### config.mk
export PLATFORM = ihp-sg13g2
export DESIGN_NAME = mmem_rd_arbiter
export DESIGN_NICKNAME = d
export VERILOG_FILES = /design/src/rtl/mmem_rd_arbiter.sv
export SDC_FILE = /design/constraint.sdc
export NUM_CORES = 1
export LEC_CHECK = 0
export BUFFER_PORTS_ARGS = -buffer_cell sg13g2_buf_2
export CAP_MARGIN = 20
export CORE_MARGIN = 35
export CORE_UTILIZATION = 45
export DETAILED_ROUTE_END_ITERATION = 10
export MAX_ROUTING_LAYER = Metal4
export PLACE_DENSITY_LB_ADDON = 0.12
export SKIP_LAST_GASP = 1
export SLEW_MARGIN = 20
export SYNTH_ARGS = -nofsm -noshare
export SYNTH_HDL_FRONTEND = slang
export SYNTH_SLANG_ARGS = --single-unit
### constraint.sdc
create_clock -name clk -period 1.25 [get_ports clk]
set_clock_uncertainty 0.15 [all_clocks]
set_input_delay 0.0625 -clock clk [delete_from_list [all_inputs] [get_ports clk]]
set_output_delay 0.0625 -clock clk [all_outputs]
set_load 0.05 [all_outputs]
### src/rtl/mmem_rd_arbiter.sv
// Round-robin arbiter with burst lock for the shared main-memory read port.
// Registers the winning command and returns an owner tag aligned with read data.
module mmem_rd_arbiter #(
  parameter int N_REQ    = 3,
  parameter int ADDR_WDT = 14,
  parameter int TYPE_WDT = 3,
  parameter int RD_LAT   = 2,
  parameter int ID_WDT   = $clog2(N_REQ)
) (
  input  logic                         clk,
  input  logic                         rst_n,
  input  logic                         clear,
  input  logic [N_REQ-1:0]             req_val,
  input  logic [N_REQ*ADDR_WDT-1:0]    req_addr,
  input  logic [N_REQ*TYPE_WDT-1:0]    req_type,
  input  logic [N_REQ-1:0]             req_last,
  input  logic [N_REQ-1:0]             req_stall,
  output logic [N_REQ-1:0]             req_rdy,
  output logic                         mem_rd_en,
  output logic [ADDR_WDT-1:0]          mem_rd_addr,
  output logic [TYPE_WDT-1:0]          mem_rd_type,
  output logic                         mem_rd_last,
  output logic                         rsp_val,
  output logic [ID_WDT-1:0]            rsp_id,
  output logic                         busy
);

  typedef enum logic {
    ST_IDLE,
    ST_LOCK
  } state_t;

  localparam logic [ID_WDT-1:0] PTR_RST = ID_WDT'(N_REQ - 1);

  state_t                state_q, state_d;
  logic [ID_WDT-1:0]     ptr_q, ptr_d;
  logic [ID_WDT-1:0]     owner_q, owner_d;
  logic [N_REQ-1:0]      elig;
  logic                  grant_vld;
  logic [ID_WDT-1:0]     grant_id;
  logic [ID_WDT-1:0]     cand;

  logic [ADDR_WDT-1:0]   addr_arr [N_REQ];
  logic [TYPE_WDT-1:0]   type_arr [N_REQ];

  logic                  mem_rd_en_q;
  logic [ADDR_WDT-1:0]   mem_rd_addr_q;
  logic [TYPE_WDT-1:0]   mem_rd_type_q;
  logic                  mem_rd_last_q;
  logic [ID_WDT-1:0]     cmd_id_q;

  logic [RD_LAT-1:0]     tag_vld_q;
  logic [ID_WDT-1:0]     tag_id_q [RD_LAT];

  for (genvar g = 0; g < N_REQ; g++) begin : g_split
    assign addr_arr[g] = req_addr[g*ADDR_WDT +: ADDR_WDT];
    assign type_arr[g] = req_type[g*TYPE_WDT +: TYPE_WDT];
  end

  // Gating with rst_n keeps req_rdy low while reset is held, like every other output.
  assign elig = req_val & ~req_stall & {N_REQ{~clear & rst_n}};

  always_comb begin
    // NOTE: every variable gets a default first so no path leaves it unassigned (no latch).
    state_d   = state_q;
    ptr_d     = ptr_q;
    owner_d   = owner_q;
    grant_vld = 1'b0;
    grant_id  = '0;
    cand      = '0;
    req_rdy   = '0;

    if (state_q == ST_IDLE) begin
      for (int k = N_REQ; k >= 1; k--) begin
        // Scanning from farthest to nearest leaves the nearest eligible index as winner.
        cand = ID_WDT'((int'(ptr_q) + k) % N_REQ);
        if (elig[cand]) begin
          grant_vld = 1'b1;
          grant_id  = cand;
        end
      end
    end else begin
      grant_vld = elig[owner_q];
      grant_id  = owner_q;
    end

    if (grant_vld) begin
      req_rdy[grant_id] = 1'b1;
      ptr_d             = grant_id;
      if (state_q == ST_IDLE && !req_last[grant_id]) begin
        state_d = ST_LOCK;
        owner_d = grant_id;
      end else if (state_q == ST_LOCK && req_last[grant_id]) begin
        state_d = ST_IDLE;
      end
    end

    if (clear) begin
      state_d = ST_IDLE;
      ptr_d   = PTR_RST;
    end
  end

  always_ff @(posedge clk or negedge rst_n) begin
    if (!rst_n) begin
      // NOTE: sequential state uses non-blocking (<=) so all registers update from pre-edge values.
      state_q <= ST_IDLE;
      ptr_q   <= PTR_RST;
      owner_q <= '0;
    end else begin
      state_q <= state_d;
      ptr_q   <= ptr_d;
      owner_q <= owner_d;
    end
  end

  // Command register: address/type/last hold their value when nothing is accepted.
  always_ff @(posedge clk or negedge rst_n) begin
    if (!rst_n) begin
      mem_rd_en_q   <= 1'b0;
      mem_rd_addr_q <= '0;
      mem_rd_type_q <= '0;
      mem_rd_last_q <= 1'b0;
      cmd_id_q      <= '0;
    end else begin
      mem_rd_en_q <= grant_vld;
      if (grant_vld) begin
        mem_rd_addr_q <= addr_arr[grant_id];
        mem_rd_type_q <= type_arr[grant_id];
        mem_rd_last_q <= req_last[grant_id];
        cmd_id_q      <= grant_id;
      end
    end
  end

  always_ff @(posedge clk or negedge rst_n) begin
    if (!rst_n) begin
      // NOTE: the id payload is reset along with the valid bits so rsp_id reads 0 out of reset.
      tag_vld_q <= '0;
      for (int i = 0; i < RD_LAT; i++) tag_id_q[i] <= '0;
    end else if (clear) begin
      tag_vld_q <= '0;
    end else begin
      tag_vld_q[0] <= mem_rd_en_q;
      tag_id_q[0]  <= cmd_id_q;
      for (int i = 1; i < RD_LAT; i++) begin
        tag_vld_q[i] <= tag_vld_q[i-1];
        tag_id_q[i]  <= tag_id_q[i-1];
      end
    end
  end

  assign mem_rd_en   = mem_rd_en_q;
  assign mem_rd_addr = mem_rd_addr_q;
  assign mem_rd_type = mem_rd_type_q;
  assign mem_rd_last = mem_rd_last_q;
  assign rsp_val     = tag_vld_q[RD_LAT-1];
  assign rsp_id      = tag_id_q[RD_LAT-1];
  assign busy        = (state_q == ST_LOCK) | mem_rd_en_q | (|tag_vld_q);

endmodule

==> results of run 1 <==
## Yosys cell counts
cell type  number  area (µm²)
and3_1          3        38.1
buf_1          10        72.6
and2_1          7        63.5
nor3_2          1        16.3
buf_8           3        70.8
inv_1          21         114
o21ai_1        26         236
a21o_1         21         267
nand2_1        11        79.8
a221oi_1        3        43.5
dfrbpq_1       32        1570
nand2_2         1        10.9
nand2b_1        2        18.1
nor2b_1         5        45.4
nand3b_1        1        12.7
a21oi_1        23         209
a22oi_1        18         195
nand4_1         2        21.8
buf_2           7        63.5
or2_1           2        18.1
nand2b_2        1        14.5
nor3_1          1        9.07
buf_4           1        14.5
nor2_1          8        58.1
mux2_1          4        72.6
nand3_1        20         181
or4_1           2        29.0
## worst paths after layout
path                               from              to  slack (ps)
max                            ptr_q[1]      req_rdy[0]        -200
max in group asynchronous         rst_n  mem_rd_addr[5]         530
min in group asynchronous         rst_n       rsp_id[0]          80
min                               clear    tag_vld_q[1]          20
min reg2reg                tag_vld_q[0]    tag_vld_q[1]         130
max reg2reg                     state_q     mem_rd_last        -190
## critical path: cells and delay by family, from the launching register on
kind            cells  cell delay [ps]
compound gates      1               70
buf+inv             4              390
flops               1              200
simple gates        3              370
## cell type report
class | instances | area, µm²
timing repair buffer | 237 | 2760
multi-input combinational | 162 | 1750
sequential | 32 | 1580
fill | 219 | 1010
clock buffer | 9 | 131
inverter | 21 | 116
## state kept, by name, summed over array words and instances (netlist names)
name,cells
cmd_id_q,2
rsp_id,2
state_q,1
mem_rd_en,1
tag_id_q,2
mem_rd_addr,14
tag_vld_q,2
ptr_q,2
owner_q,2
mem_rd_type,3
mem_rd_last,1
## cell families (layout without fill, tap and decap cells)
| kind of cell | count (synthesis) | after routing | share of synthesized area (%) |
|---|---|---|---|
| AO/OA/AOI/OAI | 91 | 91 | 26.8 |
| AND/OR/NAND/NOR | 67 | 67 | 17.4 |
| buffers and inverters | 42 | 267 | 9.47 |
| flip-flops | 32 | 32 | 44.2 |
| multiplexers | 4 | 4 | 2.05 |
## timing repair
item / in CTS / in global routing
endpoints found under the hold margin: 21 / 0
pin swaps: 12 / 34
setup endpoints to repair: 27 / 28
setup buffers: 16 / 8
hold buffers: 54 / 0
gates resized for setup: 33 / 30
## power groups by stage
stage | Combinational (mW) | Sequential (mW) | Clock (mW)
after detailed placement | 0.936 | 1.75 | 0
after global placement | 0.920 | 1.74 | 0
after global routing | 1.24 | 1.77 | 0.545
after floorplan | 0.336 | 1.98 | 0
after CTS | 1.07 | 1.75 | 0.503
final | 1.17 | 1.75 | 0.503
## per-layer routing
metal   track usage (%)  up-vias
Metal1                -     1309
Metal5                -        -
Metal3             9.04      222
Metal2             19.6     1346
Metal4            0.596        0
==> flow_metrics.py, run 1 <==
metrics = {
    "status": {
        "status": "finished with violations",
        "violations": "negative setup slack",
    },
    "drt": {
        "wirelength_um": 14600,
        "dr_wl_metal3_um": 5090,
        "wl_metal4_um": 1520,
        "final_antenna_net_count": 0,
        "vias_per_cell": 6.24,
        "first_pass_iters": 5,
        "metal2_length_um": 7950,
        "vias": 2877,
        "drtIter0Drc": 310,
        "routedWlPerCell_um": 31.6,
        "dr.max_layer_used": "Metal4",
        "drc": 0,
    },
    "sta": {
        "final.period_utilization_pct": 116,
        "rsz0062_at_grt": "true",
        "setup_viol": 28,
        "drv_fanout": 0,
        "fin_hold_ws_ps": 23.2,
        "hold_violations": 0,
        "tightest_slew_ps": 235,
        "timing.fmax_mhz": 688,
        "setup_ws_ps": -203,
        "drv_slew": 0,
        "relSlewSlack_pct": 90.6,
        "min_period_ps": 1450,
        "finalSetupTns_ps": -3620,
    },
    "cells_and_area": {
        "post-route-util_pct": 86.2,
        "syn_to_final_growth_pct": 78.7,
        "post-route-cell-area_um2": 6330,
        "drive_gt1_share_pct": 37.3,
        "final_cell_mix": "buf_2 (106), dlygate4sd3_1 (54), buf_1 (54), dfrbpq_1 (27), o21ai_1 (26)",
        "fin_cells": 461,
        "nets": 526,
        "diodes": 0,
        "final_common_cell": "buf_2",
    },
    "die": {
        "coreArea_um2": 7340,
        "rows": 22,
        "die_area_um2": 25200,
        "die_height_um": 159,
        "initial_core_util_pct": 48.2,
        "tap_cells": 0,
        "die_w_um": 159,
        "pin_count": 89,
    },
    "synthesis": {
        "syn_area_um2": 3540,
        "ys_warn_count": 1,
        "syn_inst": 236,
        "synth_seq_cells": 32,
        "synth_nets": 299,
        "ys_types": 27,
        "yosysSeqAreaShare_pct": 44.2,
        "syn_avg_cell_area_um2": 15.0,
    },
    "min_path": {
        "min_path_cells": 3,
        "min_path_type": "in -> reg",
    },
    "power": {
        "p_sw_share_pct": 28.7,
        "peakVddDrop_mv": 6.53,
        "switchingPower_uw": 984,
        "p_leak_nw": 143,
        "p_comb_share_pct": 34.1,
        "clockPowerShare_pct": 14.7,
        "p_int_mw": 2.44,
        "seq_power_share_pct": 51.2,
        "power_mw": 3.43,
        "power_density_nw_per_um2": 541,
    },
    "critical_path": {
        "cpPeakStageDelay_ps": 200,
        "cp_max_fo": 3,
        "required_ps": 1040,
        "slowest_stage": "dfrbpq_2",
        "worstPathCellList": "buf_2 > and3_1 > a221oi_1 > buf_2 > buf_8 > nor3_2 > and2_1 > buf_8",
        "cp.arrival_ps": 1240,
        "crit_type": "reg -> out",
        "crit_path_end_kind": "output pin",
        "worst_r2r_path_depth": 10,
        "crit_path_start_kind": "flop",
    },
    "placement": {
        "dp.cells": 376,
        "pre_cts_ws_ps": -166,
        "numPortBuffers": 88,
        "place_area_um2": 4830,
        "dp_hpwl_um": 9380,
        "gp_congestion": 0.692,
    },
    "grt": {
        "track_usage_pct": 9.68,
        "grt_remaining_overflow": 0,
        "grt_pass1_wl_um": 19700,
        "grt_start_max_net_pins": 9,
        "antenna_found_initial": 0,
        "grt_pass1_vias": 2652,
    },
    "clock_tree": {
        "clock_sink_count": 32,
        "cts_max_path_buffers": 2,
        "clk_latency_ps": 220,
        "cts_tree": "built",
        "root_buffer": "buf_4",
        "htree_levels": 3,
        "clk_pin_slew_ps": 40,
        "cts_made_buffers": 9,
    },
    "run": {
        "cap_violations": 0,
    },
}
Power figures use the tool's default switching activity.
==> run 2: changes to the inputs <==
--- a/config.mk
+++ b/config.mk
@@ -11,9 +11,9 @@
 export CORE_UTILIZATION = 45
 export DETAILED_ROUTE_END_ITERATION = 10
 export MAX_ROUTING_LAYER = Metal4
-export PLACE_DENSITY_LB_ADDON = 0.12
+export PLACE_DENSITY = 0.86
 export SKIP_LAST_GASP = 1
-export SLEW_MARGIN = 20
+export SLEW_MARGIN = 30
 export SYNTH_ARGS = -nofsm -noshare
 export SYNTH_HDL_FRONTEND = slang
 export SYNTH_SLANG_ARGS = --single-unit
==> flow_metrics.py, run 2 (synthesized netlist as in run 1, its figures left out) <==
metrics = {
    "sta": {
        "drv_fanout": 0,
        "finalSetupTns_ps": -7780,
        "timing.fmax_mhz": 615,
        "min_period_ps": 1630,
        "drv_slew": 0,
        "hold_violations": 0,
        "setup_viol": 28,
        "setup_ws_ps": -377,
        "tightest_slew_ps": 299,
        "relSlewSlack_pct": 88.1,
        "rsz0062_at_grt": "true",
        "final.period_utilization_pct": 130,
    },
    "clock_tree": {
        "cts_tree": "built",
        "clk_latency_ps": 230,
        "root_buffer": "buf_4",
        "cts_max_path_buffers": 2,
        "cts_made_buffers": 9,
        "clk_pin_slew_ps": 40,
        "htree_levels": 3,
        "clock_sink_count": 32,
    },
    "drt": {
        "drtIter0Drc": 399,
        "vias": 3354,
        "drc": 0,
        "first_pass_iters": 5,
        "routedWlPerCell_um": 42.3,
        "dr_wl_metal3_um": 7960,
        "final_antenna_net_count": 0,
        "metal2_length_um": 7760,
        "wl_metal4_um": 3390,
        "vias_per_cell": 7.42,
        "wirelength_um": 19100,
    },
    "critical_path": {
        "crit_type": "reg -> reg",
        "crit_path_end_kind": "flop",
        "startpoint": "state_q",
        "timing.rr.start": "state_q",
        "cp_max_fo": 8,
        "cp.arrival_ps": 1560,
        "worst_r2r_path_depth": 8,
        "endpoint": "mem_rd_addr[10]",
        "crit_path_start_kind": "flop",
        "r2r-end": "mem_rd_addr[10]",
        "required_ps": 1190,
        "r2r_slack_ps": -380,
    },
    "die": {
        "rows": 22,
        "coreArea_um2": 7340,
        "pin_count": 89,
        "die_height_um": 159,
        "initial_core_util_pct": 48.2,
        "tap_cells": 0,
        "die_w_um": 159,
        "die_area_um2": 25200,
    },
    "min_path": {
        "min_path_type": "in -> reg",
    },
    "status": {
        "violations": "negative setup slack",
        "status": "finished with violations",
    },
    "cells_and_area": {
        "num-fill-cells": 199,
        "final_common_cell": "buf_2",
        "diodes": 0,
        "final_cell_mix": "buf_2 (99), dlygate4sd3_1 (55), buf_1 (50), dfrbpq_1 (27), o21ai_1 (26)",
        "syn_to_final_growth_pct": 77.5,
        "fin_cells": 452,
        "largest_reg_flops": 14,
        "nets": 517,
        "drive_gt1_share_pct": 37.8,
    },
    "power": {
        "power_density_nw_per_um2": 569,
        "power_mw": 3.58,
        "p_leak_nw": 150,
        "peakVddDrop_mv": 7.14,
    },
    "placement": {
        "dp.cells": 364,
        "gp_congestion": 0.738,
        "pre_cts_ws_ps": -176,
        "dp_hpwl_um": 9130,
        "numPortBuffers": 88,
    },
    "grt": {
        "track_usage_pct": 11.7,
        "grt_pass1_vias": 2985,
        "grt_start_max_net_pins": 9,
        "grt_pass1_wl_um": 23900,
        "antenna_found_initial": 0,
        "grt_remaining_overflow": 0,
    },
    "run": {
        "cap_violations": 0,
    },
}
run 2: cell types whose count changed in the layout (fill, tap and decap cells not counted), sizes merged:
cell / before / now
buf: 192 / 182
dlygate4sd3: 54 / 55
run 2: worst min path at each step:
stage	from	end	slack, ps	depth (start not counted)
2_1_floorplan	rst_n	cmd_id_q[0]	10	0
3_3_place_gp	rst_n	state_q	110	1
3_5_place_dp	rst_n	state_q	120	1
4_1_cts	clear	state_q	20	5
5_1_grt	rst_n	mem_rd_addr[1]	60	2
6_report	req_last[0]	owner_q[1]	80	5
run 2: area by class of cell:
| type | instances | area, µm² | area share, % |
|---|---|---|---|
| sequential | 32 | 1580 | 25.1 |
| clock buffer | 9 | 131 | 2.08 |
| timing repair buffer | 228 | 2690 | 42.8 |
| inverter | 21 | 120 | 1.90 |
| multi-input combinational | 162 | 1770 | 28.2 |
run 2: per-layer routing:
layer,global-route usage [%],share of wire [%]
Metal2,20.7,41
Metal3,12.8,42
Metal4,1.33,18
Metal5,-,0
run 2: per-stage QoR:
stage	util [%]	hold slack [ps]	cell area [µm²]
2_1_floorplan	-	9.51	3650
3_3_place_gp	64.3	108	4720
3_5_place_dp	64.3	116	4720
4_1_cts	81.4	21.1	5980
5_1_grt	85.6	62.7	6290
6_report	85.6	76.4	6290
run 2: timing repair:
item / in CTS / in global routing
setup endpoints to repair: 26 / 28
hold buffers: 55 / 0
pin swaps: 15 / 35
resized for setup: 30 / 34
cloned: 0 / 0
setup buffers: 11 / 14
hold endpoints to repair: 21 / 0
run 2: report_power, final:
part	switching [mW]	internal [mW]
Sequential	0.129	1.66
Combinational	0.751	0.492
Clock	0.278	0.264
run 2: critical path: stages, from the launching register on:
cell and delay (ps):
dfrbpq_2 230, nand2_2 60, and3_1 100, a221oi_1 280, buf_1 140, and3_2 180
buf_8 120, a21oi_1 100, a22oi_1 120
==> run 3: changes to the inputs <==
--- a/config.mk
+++ b/config.mk
@@ -12,6 +12,7 @@
 export DETAILED_ROUTE_END_ITERATION = 10
 export MAX_ROUTING_LAYER = Metal4
 export PLACE_DENSITY = 0.86
+export REMOVE_ABC_BUFFERS = 1
 export SKIP_LAST_GASP = 1
 export SLEW_MARGIN = 30
 export SYNTH_ARGS = -nofsm -noshare
==> flow_metrics.py, run 3 (synthesized netlist as in run 1, its figures left out) <==
metrics = {
    "cells_and_area": {
        "final_common_cell": "buf_2",
        "final_cell_mix": "buf_2 (103), buf_1 (56), dlygate4sd3_1 (53), dfrbpq_1 (27), o21ai_1 (26)",
        "num-fill-cells": 221,
        "largest_reg_flops": 14,
        "post-route-util_pct": 85.0,
        "nets": 524,
        "syn_to_final_growth_pct": 76.2,
        "drive_gt1_share_pct": 35.1,
        "diodes": 0,
        "fin_cells": 459,
    },
    "critical_path": {
        "cpMostUsedCell": "buf_2",
        "slowest_stage": "dfrbpq_2",
        "path_delay_family": "compound AO/OA/AOI/OAI gates",
        "crit_type": "reg -> reg",
        "cp.arrival_ps": 1540,
        "cp_max_fo": 6,
        "crit_buf_inv": 3,
        "crit_path_start_kind": "flop",
        "cpPeakStageDelay_ps": 220,
        "crit_path_end_kind": "flop",
        "worstPathCellList": "buf_2 > a22oi_1 > a221oi_1 > buf_2 > and3_2 > buf_2 > a21oi_1 > a22oi_1",
        "required_ps": 1190,
    },
    "drt": {
        "routedWlPerCell_um": 35.9,
        "vias": 3035,
        "wl_metal4_um": 2460,
        "vias_per_cell": 6.61,
        "metal2_length_um": 7660,
        "final_antenna_net_count": 0,
        "drtIter0Drc": 336,
        "first_pass_iters": 4,
        "drc": 0,
        "dr_wl_metal3_um": 6370,
        "wirelength_um": 16500,
    },
    "die": {
        "rows": 22,
        "die_area_um2": 25200,
        "die_w_um": 159,
        "tap_cells": 0,
        "coreArea_um2": 7340,
        "pin_count": 89,
        "die_height_um": 159,
        "initial_core_util_pct": 48.2,
    },
    "sta": {
        "rsz0062_at_grt": "true",
        "setup_viol": 28,
        "relSlewSlack_pct": 90.9,
        "final.period_utilization_pct": 128,
        "timing.fmax_mhz": 624,
        "drv_slew": 0,
        "tightest_slew_ps": 229,
        "setup_ws_ps": -354,
        "finalSetupTns_ps": -7070,
        "drv_fanout": 0,
        "hold_violations": 0,
        "min_period_ps": 1600,
    },
    "grt": {
        "grt_pass1_vias": 2798,
        "use_metal4_pct": 1.40,
        "use_metal3_pct": 10.5,
        "grt_pass1_wl_um": 21200,
        "grt_remaining_overflow": 0,
        "grtUsagemetal2_pct": 19.1,
        "grt_start_max_net_pins": 9,
        "track_usage_pct": 10.4,
        "antenna_found_initial": 0,
        "grt.busiest_layer": "Metal2",
    },
    "min_path": {
        "min_path_type": "in -> reg",
    },
    "clock_tree": {
        "clock_sink_count": 32,
        "clk_pin_slew_ps": 40,
        "cts_tree": "built",
        "cts_made_buffers": 9,
        "clk_latency_ps": 220,
        "cts_max_path_buffers": 2,
        "htree_levels": 3,
        "root_buffer": "buf_4",
    },
    "status": {
        "status": "finished with violations",
        "violations": "negative setup slack",
    },
    "placement": {
        "dp.cells": 364,
        "numPortBuffers": 88,
        "gp_congestion": 0.709,
        "pre_cts_ws_ps": -202,
        "dp_hpwl_um": 9600,
    },
    "run": {
        "cap_violations": 0,
    },
    "power": {
        "power_density_nw_per_um2": 555,
        "p_leak_nw": 146,
        "peakVddDrop_mv": 5.52,
        "power_mw": 3.47,
    },
}
-- run 3: cell count changes in the layout (fill, tap and decap cells not counted), moves of 4 or more --
cell     previous run  this run
a21oi_1             5        19
buf_1              50        56
a21oi_2            18         4
buf_2              99       103
-- run 3: power breakdown --
group	switching [mW]	total (mW)	internal, mW
registers	0.105	1.77	1.66
clock network	0.274	0.537	0.264
logic	0.683	1.16	0.480
-- run 3: what timing repair did --
item / CTS / global route
endpoints found under the setup margin: 26 / 29
hold buffers: 53 / 0
cloned: 0 / 0
setup buffers: 19 / 18
pin swaps: 19 / 19
gates resized for setup: 35 / 26
endpoints found under the hold margin: 19 / 0
-- run 3: final cells by class --
type	instances	area (µm²)	area share [%]
flip-flops and latches	32	1580	25.2
clock buffers	9	131	2.09
multi-input cells	162	1700	27.2
repair buffers	235	2720	43.6
inverters	21	118	1.89
-- run 3: tightest hold or removal path, stage by stage --
cell and delay [ps]:
buf_2 80, inv_1 50, buf_1 100, o21ai_1 50, a21oi_1 40
-- run 3: worst paths after layout --
check	startpoint	endpoint	slack, ps	cells after the start
max in group asynchronous	rst_n	mem_rd_addr[4]	300	4
min	clear	ptr_q[0]	30	5
min reg2reg	mem_rd_addr[4]	mem_rd_addr[4]	140	2
max	owner_q[0]	mem_rd_addr[6]	-350	8
max reg2reg	owner_q[0]	mem_rd_addr[6]	-350	8
min in group asynchronous	rst_n	ptr_q[1]	100	2
-- run 3: stage by stage --
step           hold WS (ps)  instance area, µm²
2_1_floorplan         -34.8                3320
3_3_place_gp            107                4710
3_5_place_dp            116                4710
4_1_cts                7.72                6020
5_1_grt                34.8                6250
6_report               29.7                6250
-- run 3: per-layer routing --
metal	vias to the layer above	part of all wire, %
Metal2	1408	46
Metal5	-	0
Metal3	319	39
Metal4	0	15
Metal1	1308	-
